### src/rtl/cic_pkg.sv
// Shared elaboration-time helpers for the CIC interpolator.
//   clog2_int  : ceiling log2 of a positive integer
//   is_pow2    : true when the argument is a positive power of two
//   cic_width  : internal datapath width W = bits + m*log2(r) + 1
//   cic_shift  : right shift that normalises the DC gain r^(m-1) back to 1
package cic_pkg;

   function automatic int clog2_int(input int v);
      int r;
      r = 0;
      for (int i = 0; i < 31; i++) begin
         if ((1 << i) < v) r = i + 1;
      end
      return r;
   endfunction

   function automatic bit is_pow2(input int v);
      return (v > 0) && ((v & (v - 1)) == 0);
   endfunction

   function automatic int cic_width(input int bits, input int m, input int r);
      return bits + m * clog2_int(r) + 1;
   endfunction

   function automatic int cic_shift(input int m, input int r);
      return (m - 1) * clog2_int(r);
   endfunction

endpackage

### src/rtl/cic_interp_axis_if.sv
// Stream bundle for the CIC interpolator: low-rate input stream, full-rate
// output stream and the underflow sideband.
//   slave  : the interpolator's view (consumes S_AXIS_*, produces M_AXIS_*)
//   master : the surrounding logic's view (drives S_AXIS_*, observes the rest)
//
// Handshake: an input transfer happens on a rising clk edge where both
// S_AXIS_tvalid and S_AXIS_tready are high. tready rises for exactly one
// cycle in R and never depends on tvalid; an upstream that sees tready low
// must hold its sample. The output side has no ready: M_AXIS_tvalid, once
// high, stays high and every clock carries a new sample.
interface cic_interp_axis_if #(
   parameter int AXIS_TDATA_WIDTH = 32
);
   logic [AXIS_TDATA_WIDTH-1:0] S_AXIS_tdata;
   logic                        S_AXIS_tvalid;
   logic                        S_AXIS_tready;
   logic [AXIS_TDATA_WIDTH-1:0] M_AXIS_tdata;
   logic                        M_AXIS_tvalid;
   logic                        underflow;

   modport slave (
      input  S_AXIS_tdata, S_AXIS_tvalid,
      output S_AXIS_tready, M_AXIS_tdata, M_AXIS_tvalid, underflow
   );

   modport master (
      output S_AXIS_tdata, S_AXIS_tvalid,
      input  S_AXIS_tready, M_AXIS_tdata, M_AXIS_tvalid, underflow
   );
endinterface

### src/rtl/cic_interp_axis_integrator_chain.sv
// M cascaded W-bit accumulators running every clock at the full rate.
//   clk, rst : clock and synchronous active-high reset (clears all stages)
//   u        : zero-stuffed input, added into the first stage every cycle
//   acc_out  : last stage value
// All sums wrap modulo 2^W; that wrap is what lets the comb section cancel
// the integrator growth exactly.
module cic_integrator_chain #(
   parameter int W = 25,
   parameter int M = 2
) (
   input  logic                clk,
   input  logic                rst,
   input  logic signed [W-1:0] u,
   output logic signed [W-1:0] acc_out
);

   logic signed [W-1:0] acc [M];

   always_ff @(posedge clk) begin
      if (rst) begin
         for (int i = 0; i < M; i++) acc[i] <= '0;
      end else begin
         acc[0] <= acc[0] + u;
         // Each stage adds the previous stage's value from before this edge.
         for (int i = 1; i < M; i++) acc[i] <= acc[i] + acc[i-1];
      end
   end

   assign acc_out = acc[M-1];

endmodule

### src/rtl/cic_interp_axis.sv
// Single-channel CIC interpolator with AXI-Stream style ports.
// Accepts one sample every R clocks, runs M comb stages at the low rate,
// zero-stuffs to the clock rate, integrates with M stages and emits one
// gain-normalised sample per clock.
//   clk  : sole clock
//   rst  : synchronous active-high reset
//   axis : S_AXIS_tdata/tvalid/tready (low-rate input, bits [BIT_LENGTH-1:0]
//          used), M_AXIS_tdata/tvalid (full-rate output, upper bits
//          sign-extended when SE=1, zero otherwise), underflow (one-cycle
//          pulse when an accept slot passes without tvalid)
module cic_interp_axis
   import cic_pkg::*;
#(
   parameter int AXIS_TDATA_WIDTH = 32,
   parameter int BIT_LENGTH       = 14,
   parameter int R                = 32,
   parameter int M                = 2,
   parameter int SE               = 0
) (
   input logic            clk,
   input logic            rst,
   cic_interp_axis_if.slave axis
);

   localparam int LOG2R = clog2_int(R);
   localparam int W     = cic_width(BIT_LENGTH, M, R);
   localparam int SHIFT = cic_shift(M, R);

   if (!is_pow2(R) || (R < M + 2) || (M < 1)) begin : g_bad_params
      $error("cic_interp_axis: R must be a power of two, R >= M+2 and M >= 1");
   end

   logic [LOG2R-1:0]            p;
   logic                        slot;
   logic signed [BIT_LENGTH-1:0] x_in;
   logic signed [W-1:0]         x;
   logic signed [W-1:0]         comb_chain [M+1];
   logic signed [W-1:0]         u;
   logic signed [W-1:0]         i_out;
   logic [BIT_LENGTH-1:0]       y;
   logic [2*M+1:0]              vld_pipe;
   logic [AXIS_TDATA_WIDTH-1:0] tdata_fmt;
   logic                        unused_tdata;
   logic                        unused_acc;

   // Free-running phase; R is a power of two so the natural wrap is 0..R-1.
   always_ff @(posedge clk) begin
      if (rst) p <= '0;
      else     p <= p + 1'b1;
   end

   assign slot = (p == '0);
   assign x_in = axis.S_AXIS_tdata[BIT_LENGTH-1:0];

   // A missing sample at the slot is treated as a zero input.
   always_ff @(posedge clk) begin
      if (rst) begin
         x <= '0;
      end else if (slot) begin
         if (axis.S_AXIS_tvalid) x <= {{(W-BIT_LENGTH){x_in[BIT_LENGTH-1]}}, x_in};
         else                    x <= '0;
      end
   end

   // Comb stage j fires on phase j only, so each sample ripples through the
   // M stages on consecutive cycles right after it is captured.
   assign comb_chain[0] = x;

   for (genvar j = 1; j <= M; j++) begin : g_comb
      logic signed [W-1:0] c_q;
      logic signed [W-1:0] d_q;

      always_ff @(posedge clk) begin
         if (rst) begin
            c_q <= '0;
            d_q <= '0;
         end else if (p == LOG2R'(j)) begin
            c_q <= comb_chain[j-1] - d_q;
            d_q <= comb_chain[j-1];
         end
      end

      assign comb_chain[j] = c_q;
   end

   // Zero-stuffing: the comb result enters the integrators for one cycle.
   assign u = (p == LOG2R'(M + 1)) ? comb_chain[M] : '0;

   cic_integrator_chain #(
      .W (W),
      .M (M)
   ) u_integ (
      .clk     (clk),
      .rst     (rst),
      .u       (u),
      .acc_out (i_out)
   );

   // Arithmetic shift by SHIFT followed by truncation to BIT_LENGTH bits is
   // just this slice; no saturation, out-of-range results wrap.
   always_ff @(posedge clk) begin
      if (rst) y <= '0;
      else     y <= i_out[SHIFT +: BIT_LENGTH];
   end

   // Marker launched on the first accept edge; it reaches the top bit on the
   // same edge the first sample reaches y (2M+1 edges later) and then stays.
   always_ff @(posedge clk) begin
      if (rst) vld_pipe <= '0;
      else     vld_pipe <= {vld_pipe[2*M:0], vld_pipe[0] | slot};
   end

   always_comb begin
      tdata_fmt = '0;
      tdata_fmt[BIT_LENGTH-1:0] = y;
      if ((SE != 0) && y[BIT_LENGTH-1]) tdata_fmt[AXIS_TDATA_WIDTH-1:BIT_LENGTH] = '1;
   end

   // Outputs are forced quiet while rst is high, not only after the reset edge.
   assign axis.S_AXIS_tready = slot & ~rst;
   assign axis.underflow     = slot & ~rst & ~axis.S_AXIS_tvalid;
   assign axis.M_AXIS_tvalid = vld_pipe[2*M+1] & ~rst;
   assign axis.M_AXIS_tdata  = rst ? '0 : tdata_fmt;

   // Upper tdata bits and the integrator bits outside the output window are
   // intentionally dropped.
   assign unused_tdata = ^axis.S_AXIS_tdata;
   assign unused_acc   = ^i_out;

endmodule
### src/flat_wrapper.sv
// flat-port wrapper written by rule: the top's interface ports become plain ports
module cic_interp_axis_flat import cic_pkg::*;
#(
   parameter int AXIS_TDATA_WIDTH = 32,
   parameter int BIT_LENGTH       = 14,
   parameter int R                = 32,
   parameter int M                = 2,
   parameter int SE               = 0
)
  (clk, rst, axis_S_AXIS_tdata, axis_S_AXIS_tvalid, axis_S_AXIS_tready, axis_M_AXIS_tdata, axis_M_AXIS_tvalid, axis_underflow);
  cic_interp_axis_if #(.AXIS_TDATA_WIDTH(AXIS_TDATA_WIDTH)) axis_i ();
  input logic clk;
  input logic rst;
  input wire logic [$bits(axis_i.S_AXIS_tdata)-1:0] axis_S_AXIS_tdata;
  input wire logic [$bits(axis_i.S_AXIS_tvalid)-1:0] axis_S_AXIS_tvalid;
  output wire logic [$bits(axis_i.S_AXIS_tready)-1:0] axis_S_AXIS_tready;
  output wire logic [$bits(axis_i.M_AXIS_tdata)-1:0] axis_M_AXIS_tdata;
  output wire logic [$bits(axis_i.M_AXIS_tvalid)-1:0] axis_M_AXIS_tvalid;
  output wire logic [$bits(axis_i.underflow)-1:0] axis_underflow;
  assign axis_i.S_AXIS_tdata = axis_S_AXIS_tdata;
  assign axis_i.S_AXIS_tvalid = axis_S_AXIS_tvalid;
  assign axis_S_AXIS_tready = axis_i.S_AXIS_tready;
  assign axis_M_AXIS_tdata = axis_i.M_AXIS_tdata;
  assign axis_M_AXIS_tvalid = axis_i.M_AXIS_tvalid;
  assign axis_underflow = axis_i.underflow;
  cic_interp_axis #(.AXIS_TDATA_WIDTH(AXIS_TDATA_WIDTH), .BIT_LENGTH(BIT_LENGTH), .R(R), .M(M), .SE(SE)) u_core (.clk(clk), .rst(rst), .axis(axis_i));
endmodule
### config.mk
export PLATFORM = ihp-sg13g2
export DESIGN_NAME = cic_interp_axis_flat
export DESIGN_NICKNAME = d
export VERILOG_FILES = /design/src/rtl/cic_pkg.sv /design/src/rtl/cic_interp_axis_if.sv /design/src/rtl/cic_interp_axis_integrator_chain.sv /design/src/rtl/cic_interp_axis.sv /design/src/flat_wrapper.sv
export SDC_FILE = /design/constraint.sdc
export NUM_CORES = 1
export LEC_CHECK = 0
export ABC_AREA = 1
export BUFFER_PORTS_ARGS = -buffer_cell sg13g2_buf_1
export CAP_MARGIN = 20
export CORE_MARGIN = 18
export CORE_UTILIZATION = 64
export CTS_CLUSTER_SIZE = 6
export DETAILED_ROUTE_END_ITERATION = 12
export GPL_TIMING_DRIVEN = 0
export PLACE_DENSITY_LB_ADDON = 0.25
export REMOVE_ABC_BUFFERS = 1
export SYNTH_ARGS = -nofsm -noshare
export SYNTH_HDL_FRONTEND = slang
export SYNTH_SLANG_ARGS = --single-unit
### constraint.sdc
create_clock -name clk -period 3.6 [get_ports clk]
set_input_delay 0.72 -clock clk [delete_from_list [all_inputs] [get_ports clk]]
set_output_delay 0.72 -clock clk [all_outputs]
set_load 0.005 [all_outputs]
; ---- Word-level counts from Yosys, hierarchy flattened
; Memories as Yosys holds them, arrays and structs flattened.
; Index checks and enable logic that the tools add are counted.
[word_totals]
regBits = 150
ram_bits = 50
inputBits = 35
output_inout_bits = 35
mem_count = 1
[mem_list]
columns = name, depth, width, rd, rd_clocked_by_memory_dff, wr, line_no
row1 = u_core.u_integ.acc, 2, 25, 2, 0, 2, cic_interp_axis_integrator_chain.sv:17  ; logic signed [W-1:0] acc [M];
[classes]
addsub = 5
n_eq_ne = 3
muxes = 8
bitwise_logic = 8
reduce_logical = 1
[ops]
columns = operator, count
row1 = $mux W25, 4
row2 = $add A25 B25 Y25, 2
row3 = $sub A25 B25 Y25, 2
row4 = $mux W14, 1
row5 = $eq A5 B2 Y1 const B, 2
row6 = $add A5 B1 Y5 const B, 1
row7 = $eq A5 B1 Y1 const B, 1
row8 = $logic_not A5 Y1, 1
row9 = $and A1 B1 Y1, 3
row10 = $mux W1, 3
row11 = $or A1 B1 Y1, 3
row12 = $not A1 Y1, 2

; ---- Longest topological paths before layout
; Gate-level depths: netlist of the first run.
[logic_depth]
depth_word = 4
depth_mapped = 27
ltp_nobuf = 27

; ---- By module
; From an unflattened synthesis of the first run, not the netlist that was laid out.
[unflattened]
hier_cells = 1223
area_unflattened_um2 = 16819.5
[by_module_without_submodules]
columns = mod, n_inst, cells_each, area_per_inst_um2
row1 = cic_interp_axis, 1, 648, 10108.0
row2 = cic_integrator_chain, 1, 575, 6711.4

; ---- Least setup slack after synthesis of the first run
; Ideal clock, no wire load.
[synth_path]
kind = register to register
from = register u_core.g_comb[1].c_q[1]
to = register u_core.g_comb[2].c_q[15]
t_arrival_ps = 1814
required_time_ps = 3470
setup_slack_ps = 1656
stages_incl_launch_ff = 21
path_buffers = 0
cell_sequence = dfrbpq_1 > xnor2_1 > nand2_2 > o21ai_1 > nand2_2 > o21ai_1 > nand2_2 > o21ai_1 > a21oi_2 > a21oi_2 > a21oi_2 > nand2_2 > nand2_2 > o21ai_1 > nand2_2 > a22oi_1 > nand2_2 > nand2_2 > nand2_2 > o21ai_1 > a21oi_1
[synth_via]
elab_chain_len = 1
[synth_lines]
columns = item, line_no
row1 = "start, declared", cic_interp_axis.sv:70  ; logic signed [W-1:0] c_q;
row2 = "start signal, assigned", cic_interp_axis.sv:78  ; c_q <= comb_chain[j-1] - d_q;
row3 = $sub A25 B25 Y25, cic_interp_axis.sv:78
row4 = "end signal, assigned", cic_interp_axis.sv:78
row5 = "end, declared", cic_interp_axis.sv:70
; No other way between the ends.
; A chain may end at the register's enable or synchronous reset.

; ---- Worst setup path after layout of the first run
[layout_path]
from = input rst
to = output axis_M_AXIS_tdata[10]
[layout_via]
elab_chain_len = 1
[layout_lines]
columns = item, line_no
row1 = "start, declared", flat_wrapper.sv:13  ; input logic rst;
row2 = $mux W14, cic_interp_axis.sv:123  ; assign axis.M_AXIS_tdata = rst ? '0 : tdata_fmt;
row3 = "end, declared", flat_wrapper.sv:17  ; output wire logic [$bits(axis_i.M_AXIS_tdata)-1:0] axis_M_AXIS_tdata;
; No other way between the ends.

==> metrics.txt, run 1 <==
outcome finished with violations; failing checks max-fanout violations; die area 0.03342 mm2; average size of a mapped cell 14.46 um2; largest cells by area after synthesis dfrbpq_1, a21oi_1, o21ai_1; sequential area share after synthesis 0.4972; post-synthesis compound-gate area fraction 0.1507; GRT Overall Usage 0.08928; antenna viol nets, final 0; top-area cell type share of the netlist area 0.4972; CTS buffer count 49; r2r worst-path depth 25; share of layout cells above drive strength 1 0.07527; Antenna Cells 0; gr ovfl total 0; initial antenna violation count 0; Tot Pwr 4.511 mW; Data required, critical path 2.88 ns; via density per instance 5.208; Die Y 182.8 um; Starting Density 0.6559; fin worst setup slack 1.201 ns; RSZ-0062 raised after global routing no; Routed WL per cell 17.74 um; CTS Hold Bufs 0; Core ar. 0.02103 mm2; Yosys reg bits 140; Setup Buffers After CTS 0; maximum level of the CTS H-tree 5; f_max 0.4169 GHz; worst reg-to-reg setup slack 1.32 ns; Critical Path AT 1.68 ns; largest net degree at the start of global routing 17; Crit Reg-Reg Endpoint u_core.u_integ.acc[0][16]; WS Path Type input port to primary output; post-CTS sizing 0; max_slew headroom 0.9029; post-synthesis simple-gate area fraction 0.2220; drt first pass iters 5; CTS Root Cell buf_8; post-synthesis xor/xnor area fraction 0.05262; Syn Inst Count 954; worst reg2reg startpoint u_core.p[0]; post-synth cell types 29; n_taps 0; Worst Hold End u_core.vld_pipe[3]; final worst-path cycle share 0.6663; Mapped Area 0.01379 mm2; Vias 6297; CTS max path bufs 3; Die X-Extent 182.8 um; 1st-iter DRT viols 369; Reg clk slew, reported paths 0.02 ns; first-pass GRT wire length 35.46 mm; Worst Skew 0.007328 ns; HP Start u_core.vld_pipe[2]; VDD IR-drop max 5.889 mV; num rows 38; max-slew violations 0; Fin. Hold Viols 0; largest family of logic cells by synthesized area simple AND/OR/NAND/NOR gates; io pins 70; Worst setup SP type input port; Finish-stage setup viols 0; Final min period 2.399 ns; # clock sinks 140; P_leak 374.4 nW; Area Growth Syn to Fin 21.44%; Final Hold Slack 0.2583 ns; Clock Latency Late Sink 0.37 ns; MaxCap Viol Count 0; TritonCTS clock tree done; global placer's final weighted congestion 0.4967; pins over their fanout limit 1; Min-Delay Path Class register to register; Top FF cell, synth dfrbpq_1; Slew @ Worst Pin 0.2436 ns; power per cell area 269.3 mW/mm2; number of port buffers 33; Critical Path End Type primary output; DRT Wirelength 21.45 mm; area leader, netlist dfrbpq_1; Post-DP HPWL 15.06 mm; WHS Path Cells 1; number of global-route vias before repair 6175; final net count 1234; mux contribution to synthesized area 0; pre-CTS setup slack 1.189 ns; crit-path max FO 8; Synth warnings 1; DRC Markers 0
[through the flow]
step	TNS, ns	instances	instance area [um2]	util
2_1_floorplan	0	1058	14530	-
3_3_place_gp	-39.47	1091	14770	0.7022
3_5_place_dp	0	1148	15180	0.7219
4_1_cts	0	1209	16750	0.7965
5_1_grt	0	1209	16750	0.7965
6_report	0	1209	16750	0.7965
[per-layer routing]
metal / GRT usage / vias up / wire length (um)
Metal1: - / 3502 / -
Metal2: 0.2351 / 2659 / 12000
Metal3: 0.1339 / 133 / 8842
Metal4: 0 / 3 / 590
Metal5: 0 / - / 14
[cells in the mapped netlist, types with 6 or more instances]
master    number
o21ai_1      109
and3_1         6
nor2b_1       56
nor2_1        87
nand2b_1      15
nand2_1      103
nand2_2       32
nor3_1        19
inv_1        119
buf_1         49
dfrbpq_1     140
nand3_1       37
a21oi_1      111
xor2_1        11
xnor2_1       39
[power breakdown]
part | internal [mW] | switching (mW) | total [mW]
combinational | 0.140 | 0.232 | 0.372
sequential | 2.22 | 0.0389 | 2.26
clock | 1.33 | 0.557 | 1.88
total | 3.68 | 0.828 | 4.51
[cell type report]
class / count / area [um2]
Tie cell: 158 / 1147
Sequential cell: 140 / 6858
Inverter: 120 / 655.0
Clock buffer: 49 / 1504
Timing Repair Buffer: 90 / 653.2
Clock inverter: 12 / 65.32
Multi-Input combinational cell: 640 / 5868
Fill cell: 876 / 4278
[flip-flops by register name, summed over array words and instances (netlist names)]
name	flops
u_core.y	14
u_core.g_comb.d_q	29
u_core.p	5
u_core.vld_pipe	6
u_core.g_comb.c_q	34
u_core.x	14
u_core.u_integ.acc	38
[how the worst max path moves through the flow]
stage / start / to / slack (ns) / cells after the start
5_1_grt: rst / axis_M_AXIS_tdata[10] / 1.06 / 7
4_1_cts: rst / axis_M_AXIS_tdata[10] / 1.16 / 7
3_5_place_dp: rst / axis_M_AXIS_tdata[9] / 1.19 / 7
2_1_floorplan: u_core.p[3] / u_core.g_comb[2].c_q[15] / 0.61 / 7
6_report: rst / axis_M_AXIS_tdata[10] / 1.20 / 7
3_3_place_gp: rst / u_core.g_comb[2].c_q[13] / -0.45 / 4
[layout by cell type (no fill, tap or decap), drive strengths merged, types with 6 or more instances in the layout]
master  netlist  layout
buf          52     139
tiehi         1     140
nor2         89      89
inv         120     132
xnor2        39      39
dfrbpq      140     140
nor3         19      19
xor2         11      11
tielo         1      18
and3          6       6
nor2b        56      56
nand2       135     135
nand2b       18      18
nand3        37      37
o21ai       109     109
a21oi       115     115
[kinds of logic (layout without fill, tap and decap cells)]
kind of cell,Yosys count,after routing
simple gates,364,364
compound gates,226,226
buf+inv,172,271
flops,140,140
xor+xnor,50,50
other cells,2,158
[worst max-delay path: stages]
cell and delay [ns]:
buf_1 0.05, buf_1 0.13, buf_1 0.25, buf_1 0.19, buf_1 0.19, nor2b_1 0.06, buf_1 0.09
(Power assumes the default switching activity.)
==> inputs of run 2 (changes only) <==
--- a/config.mk
+++ b/config.mk
@@ -9,7 +9,7 @@
 export BUFFER_PORTS_ARGS = -buffer_cell sg13g2_buf_1
 export CAP_MARGIN = 20
 export CORE_MARGIN = 18
-export CORE_UTILIZATION = 64
+export CORE_UTILIZATION = 54
 export CTS_CLUSTER_SIZE = 6
 export DETAILED_ROUTE_END_ITERATION = 12
 export GPL_TIMING_DRIVEN = 0
==> constraint.sdc (replaced) <==
create_clock -name clk -period 2.1 [get_ports clk]
set_input_delay 0.42 -clock clk [delete_from_list [all_inputs] [get_ports clk]]
set_output_delay 0.42 -clock clk [all_outputs]
set_load 0.005 [all_outputs]
==> run 2 against run 1 <==
  * The flow finishes with violations (max-fanout violations, negative setup slack)
  * Register-to-register slack worse by 1.4 ns
  * Global-route usage decreased by 1.5 points
  * Sequential share of layout area is 1.3 points lower
  * Worst hold slack got worse by 0.039 ns
==> metrics.txt, run 2 (synthesis gave the netlist of run 1 again) <==
f_max 0.4654 GHz; MaxCap Viol Count 0; Clk pwr share 0.412; biggest regs u_core.u_integ.acc x38, u_core.g_comb.c_q x34, u_core.g_comb.d_q x29; P_leak 593.8 nW; Core ar. 0.02530 mm2; Post-DP HPWL 15.03 mm; Final Hold Slack 0.2192 ns; Area Growth Syn to Fin 25.85%; antenna viol nets, final 0; failing checks max-fanout violations, negative setup slack; Metal3 Wirelength 8.838 mm; VDD IR-drop max 27.84 mV; GRT Overall Usage 0.07437; Die X-Extent 195.8 um; largest net degree at the start of global routing 17; RSZ-0062 raised after global routing yes; TritonCTS clock tree done; Fin. Hold Viols 0; sw frac 0.1816; Data required, critical path 2.35 ns; CTS Hold Bufs 0; Finish-stage setup viols 3; Slew @ Worst Pin 0.2158 ns; share of layout cells above drive strength 1 0.1122; Critical Path AT 2.40 ns; final worst-path cycle share 1.023; DRC Markers 0; Critical Path End Type register; Reg clk slew, reported paths 0.03 ns; Min-Delay Path Class input port to register; number of port buffers 33; sequential power share 0.497; Die Y 195.8 um; Vias 6311; fin worst setup slack -0.04865 ns; pins over their fanout limit 1; num rows 42; drt first pass iters 4; max reg flops 38; n_taps 0; number of global-route vias before repair 6175; Antenna Cells 0; final net count 1291; Worst Skew 0.005610 ns; maximum level of the CTS H-tree 5; global placer's final weighted congestion 0.5126; logic gate share of total power 0.090; initial antenna violation count 0; crit-path max FO 3; DRT Wirelength 21.47 mm; WS Path Type register to register; Design Area, Final 0.01736 mm2; Worst setup SP type register; power per cell area 448.0 mW/mm2; 1st-iter DRT viols 257; Final Util 0.6861; switching power 1.412 mW; via density per instance 4.985; die area 0.03835 mm2; CTS max path bufs 3; Routed Metal2 length 12.07 mm; outcome finished with violations; Routed WL per cell 16.96 um; CTS buffer count 49; most frequent cells in the layout buf_1, tiehi, inv_1, dfrbpq_1, o21ai_1; Clock Latency Late Sink 0.37 ns; Pint 6.364 mW; dpl cell area 0.01518 mm2; Final min period 2.149 ns; io pins 70; CTS Root Cell buf_8; gr ovfl total 0; max-slew violations 0; largest register by flop count u_core.u_integ.acc; # clock sinks 140; first-pass GRT wire length 34.44 mm; Setup TNS -0.1285 ns; Starting Density 0.5452; max_slew headroom 0.9139; Metal4 Wirelength 562 um
run 2: cell count changes in the layout (fill, tap and decap cells not counted), sizes merged:
cell | before | now
buf | 139 | 196
run 2: layout make-up:
class	count	area, um2
inverter	120	660.4
fill	1268	7942
timing repair buffer	147	1109
clock buffer	49	1504
clock inverter	12	65.32
multi-input combinational	640	5993
tie	158	1147
sequential	140	6880
run 2: metrics by stage:
stage | worst slack [ns] | std cells | power (mW)
after floorplan | -0.8853 | 1058 | 4.363
after global placement | -1.985 | 1091 | 4.466
after detailed placement | -0.1661 | 1148 | 4.503
after CTS | 0.002020 | 1226 | 7.760
after global routing | -0.2543 | 1266 | 8.062
final | -0.04865 | 1266 | 7.777
run 2: power by group through the flow:
stage | Clock, mW | Combinational (mW) | Sequential, mW
2_1_floorplan | 0 | 0.488 | 3.87
3_3_place_gp | 0 | 0.580 | 3.89
3_5_place_dp | 0 | 0.611 | 3.89
4_1_cts | 3.25 | 0.641 | 3.87
5_1_grt | 3.39 | 0.797 | 3.88
6_report | 3.20 | 0.704 | 3.87
run 2: layer usage:
metal | GRT usage | vias to the layer above | part of all wire
Metal1 | - | 3615 | -
Metal2 | 0.1914 | 2595 | 0.56
Metal3 | 0.1149 | 101 | 0.41
Metal4 | 0 | 0 | 0.026
Metal5 | 0 | - | 0
run 2: critical path, cell delays in order (launching register included):
cell and delay [ns]:
dfrbpq_2 0.20, buf_8 0.08, nor3_2 0.09, nand4_1 0.18, o21ai_1 0.18, nand2_2 0.09, nand2_2 0.05, nand2_2 0.06
nand2_2 0.05, nand2_2 0.05, nand2_2 0.05, nand2_2 0.06, nand2_2 0.05, nand3_1 0.10, nand2_1 0.07, nand3_1 0.10
nand2_2 0.06, nand2_2 0.05, nand2_2 0.04, nand2_2 0.05, nand2_2 0.04, nand2_2 0.05, nand2_2 0.05, nand2_2 0.05
nand2_1 0.04, nand2b_1 0.05, nor2b_1 0.07
run 2: path summary, 6_finish.rpt:
| kind | start | end | slack (ns) | cells after the start |
|---|---|---|---|---|
| setup / recovery | u_core.p[4] | u_core.u_integ.acc[0][18] | -0.05 | 26 |
| hold / removal | axis_S_AXIS_tdata[11] | u_core.x[11] | 0.22 | 3 |
| setup reg to reg | u_core.p[4] | u_core.u_integ.acc[0][18] | -0.05 | 26 |
| hold reg to reg | u_core.vld_pipe[3] | u_core.vld_pipe[4] | 0.26 | 1 |
run 2: repair_timing:
action,4_1_cts,5_1_grt
pin swaps,16,32
setup buffers,17,40
cloned,0,0
resized for setup,10,42
endpoints found under the setup margin,13,29
==> inputs of run 3 (changes only) <==
--- a/config.mk
+++ b/config.mk
@@ -5,11 +5,10 @@
 export SDC_FILE = /design/constraint.sdc
 export NUM_CORES = 1
 export LEC_CHECK = 0
-export ABC_AREA = 1
 export BUFFER_PORTS_ARGS = -buffer_cell sg13g2_buf_1
 export CAP_MARGIN = 20
 export CORE_MARGIN = 18
-export CORE_UTILIZATION = 54
+export CORE_UTILIZATION = 55
 export CTS_CLUSTER_SIZE = 6
 export DETAILED_ROUTE_END_ITERATION = 12
 export GPL_TIMING_DRIVEN = 0
==> run 3 against run 2 <==
  * The flow still finishes with violations (max-fanout violations, negative setup slack)
  * Clock power is 1% higher
  * Highest routed layer unchanged
  * Sequential cell count stayed put
  * Critical path depth is 10 lower
  * Wire length is 17% higher
  * Global-route usage is 0.46 points higher
  * Worst hold slack better by 0.018 ns
  * Register-to-register slack worse by 0.14 ns
  * Final area is 9.0% higher
  * Critical path type unchanged
==> metrics.txt, run 3 <==
WS Path Type register to register; antenna viol nets, final 0; area leader, netlist dfrbpq_1; Critical-path top delay cell a221oi_1; largest cells by area after synthesis dfrbpq_1, xnor2_1, nand2_1; final net count 1397; Reg clk slew, reported paths 0.03 ns; DRC Markers 0; commonest non-fill, non-tap cell in the layout buf_1; CTS max path bufs 3; area occupied by multi-input gates 0.007617 mm2; register area 0.006878 mm2; GRT Overall Usage 0.07894; Fin. Hold Viols 0; Starting Density 0.5544; CTS buffer count 49; VDD IR-drop max 9.714 mV; gr ovfl total 0; power per cell area 397.9 mW/mm2; Die Y 203.3 um; post-synth cell types 34; Synth warnings 1; TritonCTS clock tree done; Syn Inst Count 1068; final worst-path cycle share 1.091; Min-Delay Path Class input port to register; MaxCap Viol Count 0; P_leak 656.2 nW; biggest regs u_core.u_integ.acc x38, u_core.g_comb.c_q x34, u_core.g_comb.d_q x29; sequential area share after synthesis 0.4453; RSZ-0062 raised after global routing yes; maximum level of the CTS H-tree 5; Antenna Cells 0; Buf/Inv on CP 2; Top FF cell, synth dfrbpq_1; CP cell instances nand2b_2, a221oi_1, buf_2, nor3_2, o21ai_1, a21o_1, o21ai_1, buf_4, nand3_1, nand4_1, or4_1, a221oi_1, or4_1, a21oi_2, nand3b_1, and3_1; number of global-route vias before repair 6862; initial antenna violation count 0; Worst setup SP type register; num rows 44; Finish-stage setup viols 12; global placer's final weighted congestion 0.5218; max_slew headroom 0.8873; Vias 7207; Die X-Extent 203.3 um; Critical Path End Type register; Routed WL per cell 18.31 um; number of port buffers 33; DRT Wirelength 25.13 mm; largest net degree at the start of global routing 17; Yosys reg bits 140; drt first pass iters 4; top-area cell type share of the netlist area 0.4453; Slew @ Worst Pin 0.2826 ns; Design Area, Final 0.01891 mm2; Fill cells 1362; Final min period 2.290 ns; Area Growth Syn to Fin 22.79%; most frequent cells in the layout buf_1, nand2_1, tiehi, dfrbpq_1, nor2_1; first-pass GRT wire length 39.80 mm; via density per instance 5.253; CTS Hold Bufs 0; n_taps 0; f_max 0.4366 GHz; fin worst setup slack -0.1905 ns; failing checks max-fanout violations, negative setup slack; slowest stage delay, CP 0.25 ns; max reg flops 38; # clock sinks 140; Core ar. 0.02778 mm2; pins over their fanout limit 1; average size of a mapped cell 14.42 um2; count leader, synth nand2_1; outcome finished with violations; dpl cell area 0.01648 mm2; Synth top cells by count nand2_1, dfrbpq_1, nor2_1, a21oi_1, buf_1; share of layout cells above drive strength 1 0.07872; Critical Path AT 2.54 ns; largest delay contributor family on the critical path simple AND/OR/NAND/NOR gates; max-slew violations 0; crit-path max FO 7; die area 0.04135 mm2; CTS Root Cell buf_8; largest register by flop count u_core.u_integ.acc; 1st-iter DRT viols 356; io pins 70; Mapped Area 0.01540 mm2; Post-DP HPWL 16.53 mm; Worst Skew 0.009830 ns; Tot Pwr 7.525 mW; Clock Latency Late Sink 0.37 ns; Data required, critical path 2.35 ns
[run 3: area by class of cell]
| type | count | area share |
|---|---|---|
| multi-input combinational | 775 | 0.4027 |
| sequential | 140 | 0.3637 |
| timing repair buffer | 187 | 0.07531 |
| tie | 158 | 0.06063 |
| clock buffer | 49 | 0.07953 |
| inverter | 51 | 0.01468 |
| clock inverter | 12 | 0.003454 |
[run 3: metrics by stage]
stage	hold WS, ns	util	worst slack [ns]	TNS (ns)	instances
CTS	0.2147	0.6631	-0.009832	-0.009832	1326
global placement	0.2475	0.5761	-1.592	-128.04	1157
floorplan	0.2432	-	0.02913	0	1124
finish	0.2372	0.6808	-0.1905	-1.209	1372
global route	0.2190	0.6808	-0.3285	-3.275	1372
detailed placement	0.2492	0.5931	-0.3006	-1.936	1222
[run 3: worst min-delay path, delay by kind of cell]
kind	cells	cell delay (ns)
AOI/OAI and AO/OA	1	0.07
buffers and inverters	2	0.08
[run 3: power by group]
group / switching, mW / internal [mW]
sequential: 0.0631 / 3.73
clock: 0.967 / 2.27
combinational: 0.287 / 0.201
total: 1.32 / 6.21
[run 3: kinds of logic after synthesis]
family,Yosys count,synth area share
multiplexers,2,0.002356
buffers and inverters,151,0.06786
AO/OA/AOI/OAI,199,0.1302
XOR/XNOR,115,0.1084
flip-flops,140,0.4453
AND/OR/NAND/NOR,459,0.2449
other,2,0.0009424
[run 3: final timing paths]
kind | from | end | slack (ns) | cells past startpoint
max | u_core.g_comb[1].d_q[1] | u_core.g_comb[1].c_q[13] | -0.19 | 16
min | axis_S_AXIS_tdata[0] | u_core.x[0] | 0.24 | 3
max reg2reg | u_core.g_comb[1].d_q[1] | u_core.g_comb[1].c_q[13] | -0.19 | 16
min reg2reg | u_core.vld_pipe[1] | u_core.vld_pipe[2] | 0.25 | 1
[run 3: timing repair]
action,4_1_cts,5_1_grt
setup buffers,43,60
endpoints found under the setup margin,17,23
resized for setup,17,33
pin swaps,19,39
[run 3: routing by layer]
| metal | GRT usage | vias up | routed length [um] |
|---|---|---|---|
| Metal1 | - | 4001 | - |
| Metal2 | 0.2106 | 3033 | 14570 |
| Metal3 | 0.1162 | 173 | 9762 |
| Metal4 | 0 | 0 | 796 |
| Metal5 | 0 | - | 0 |
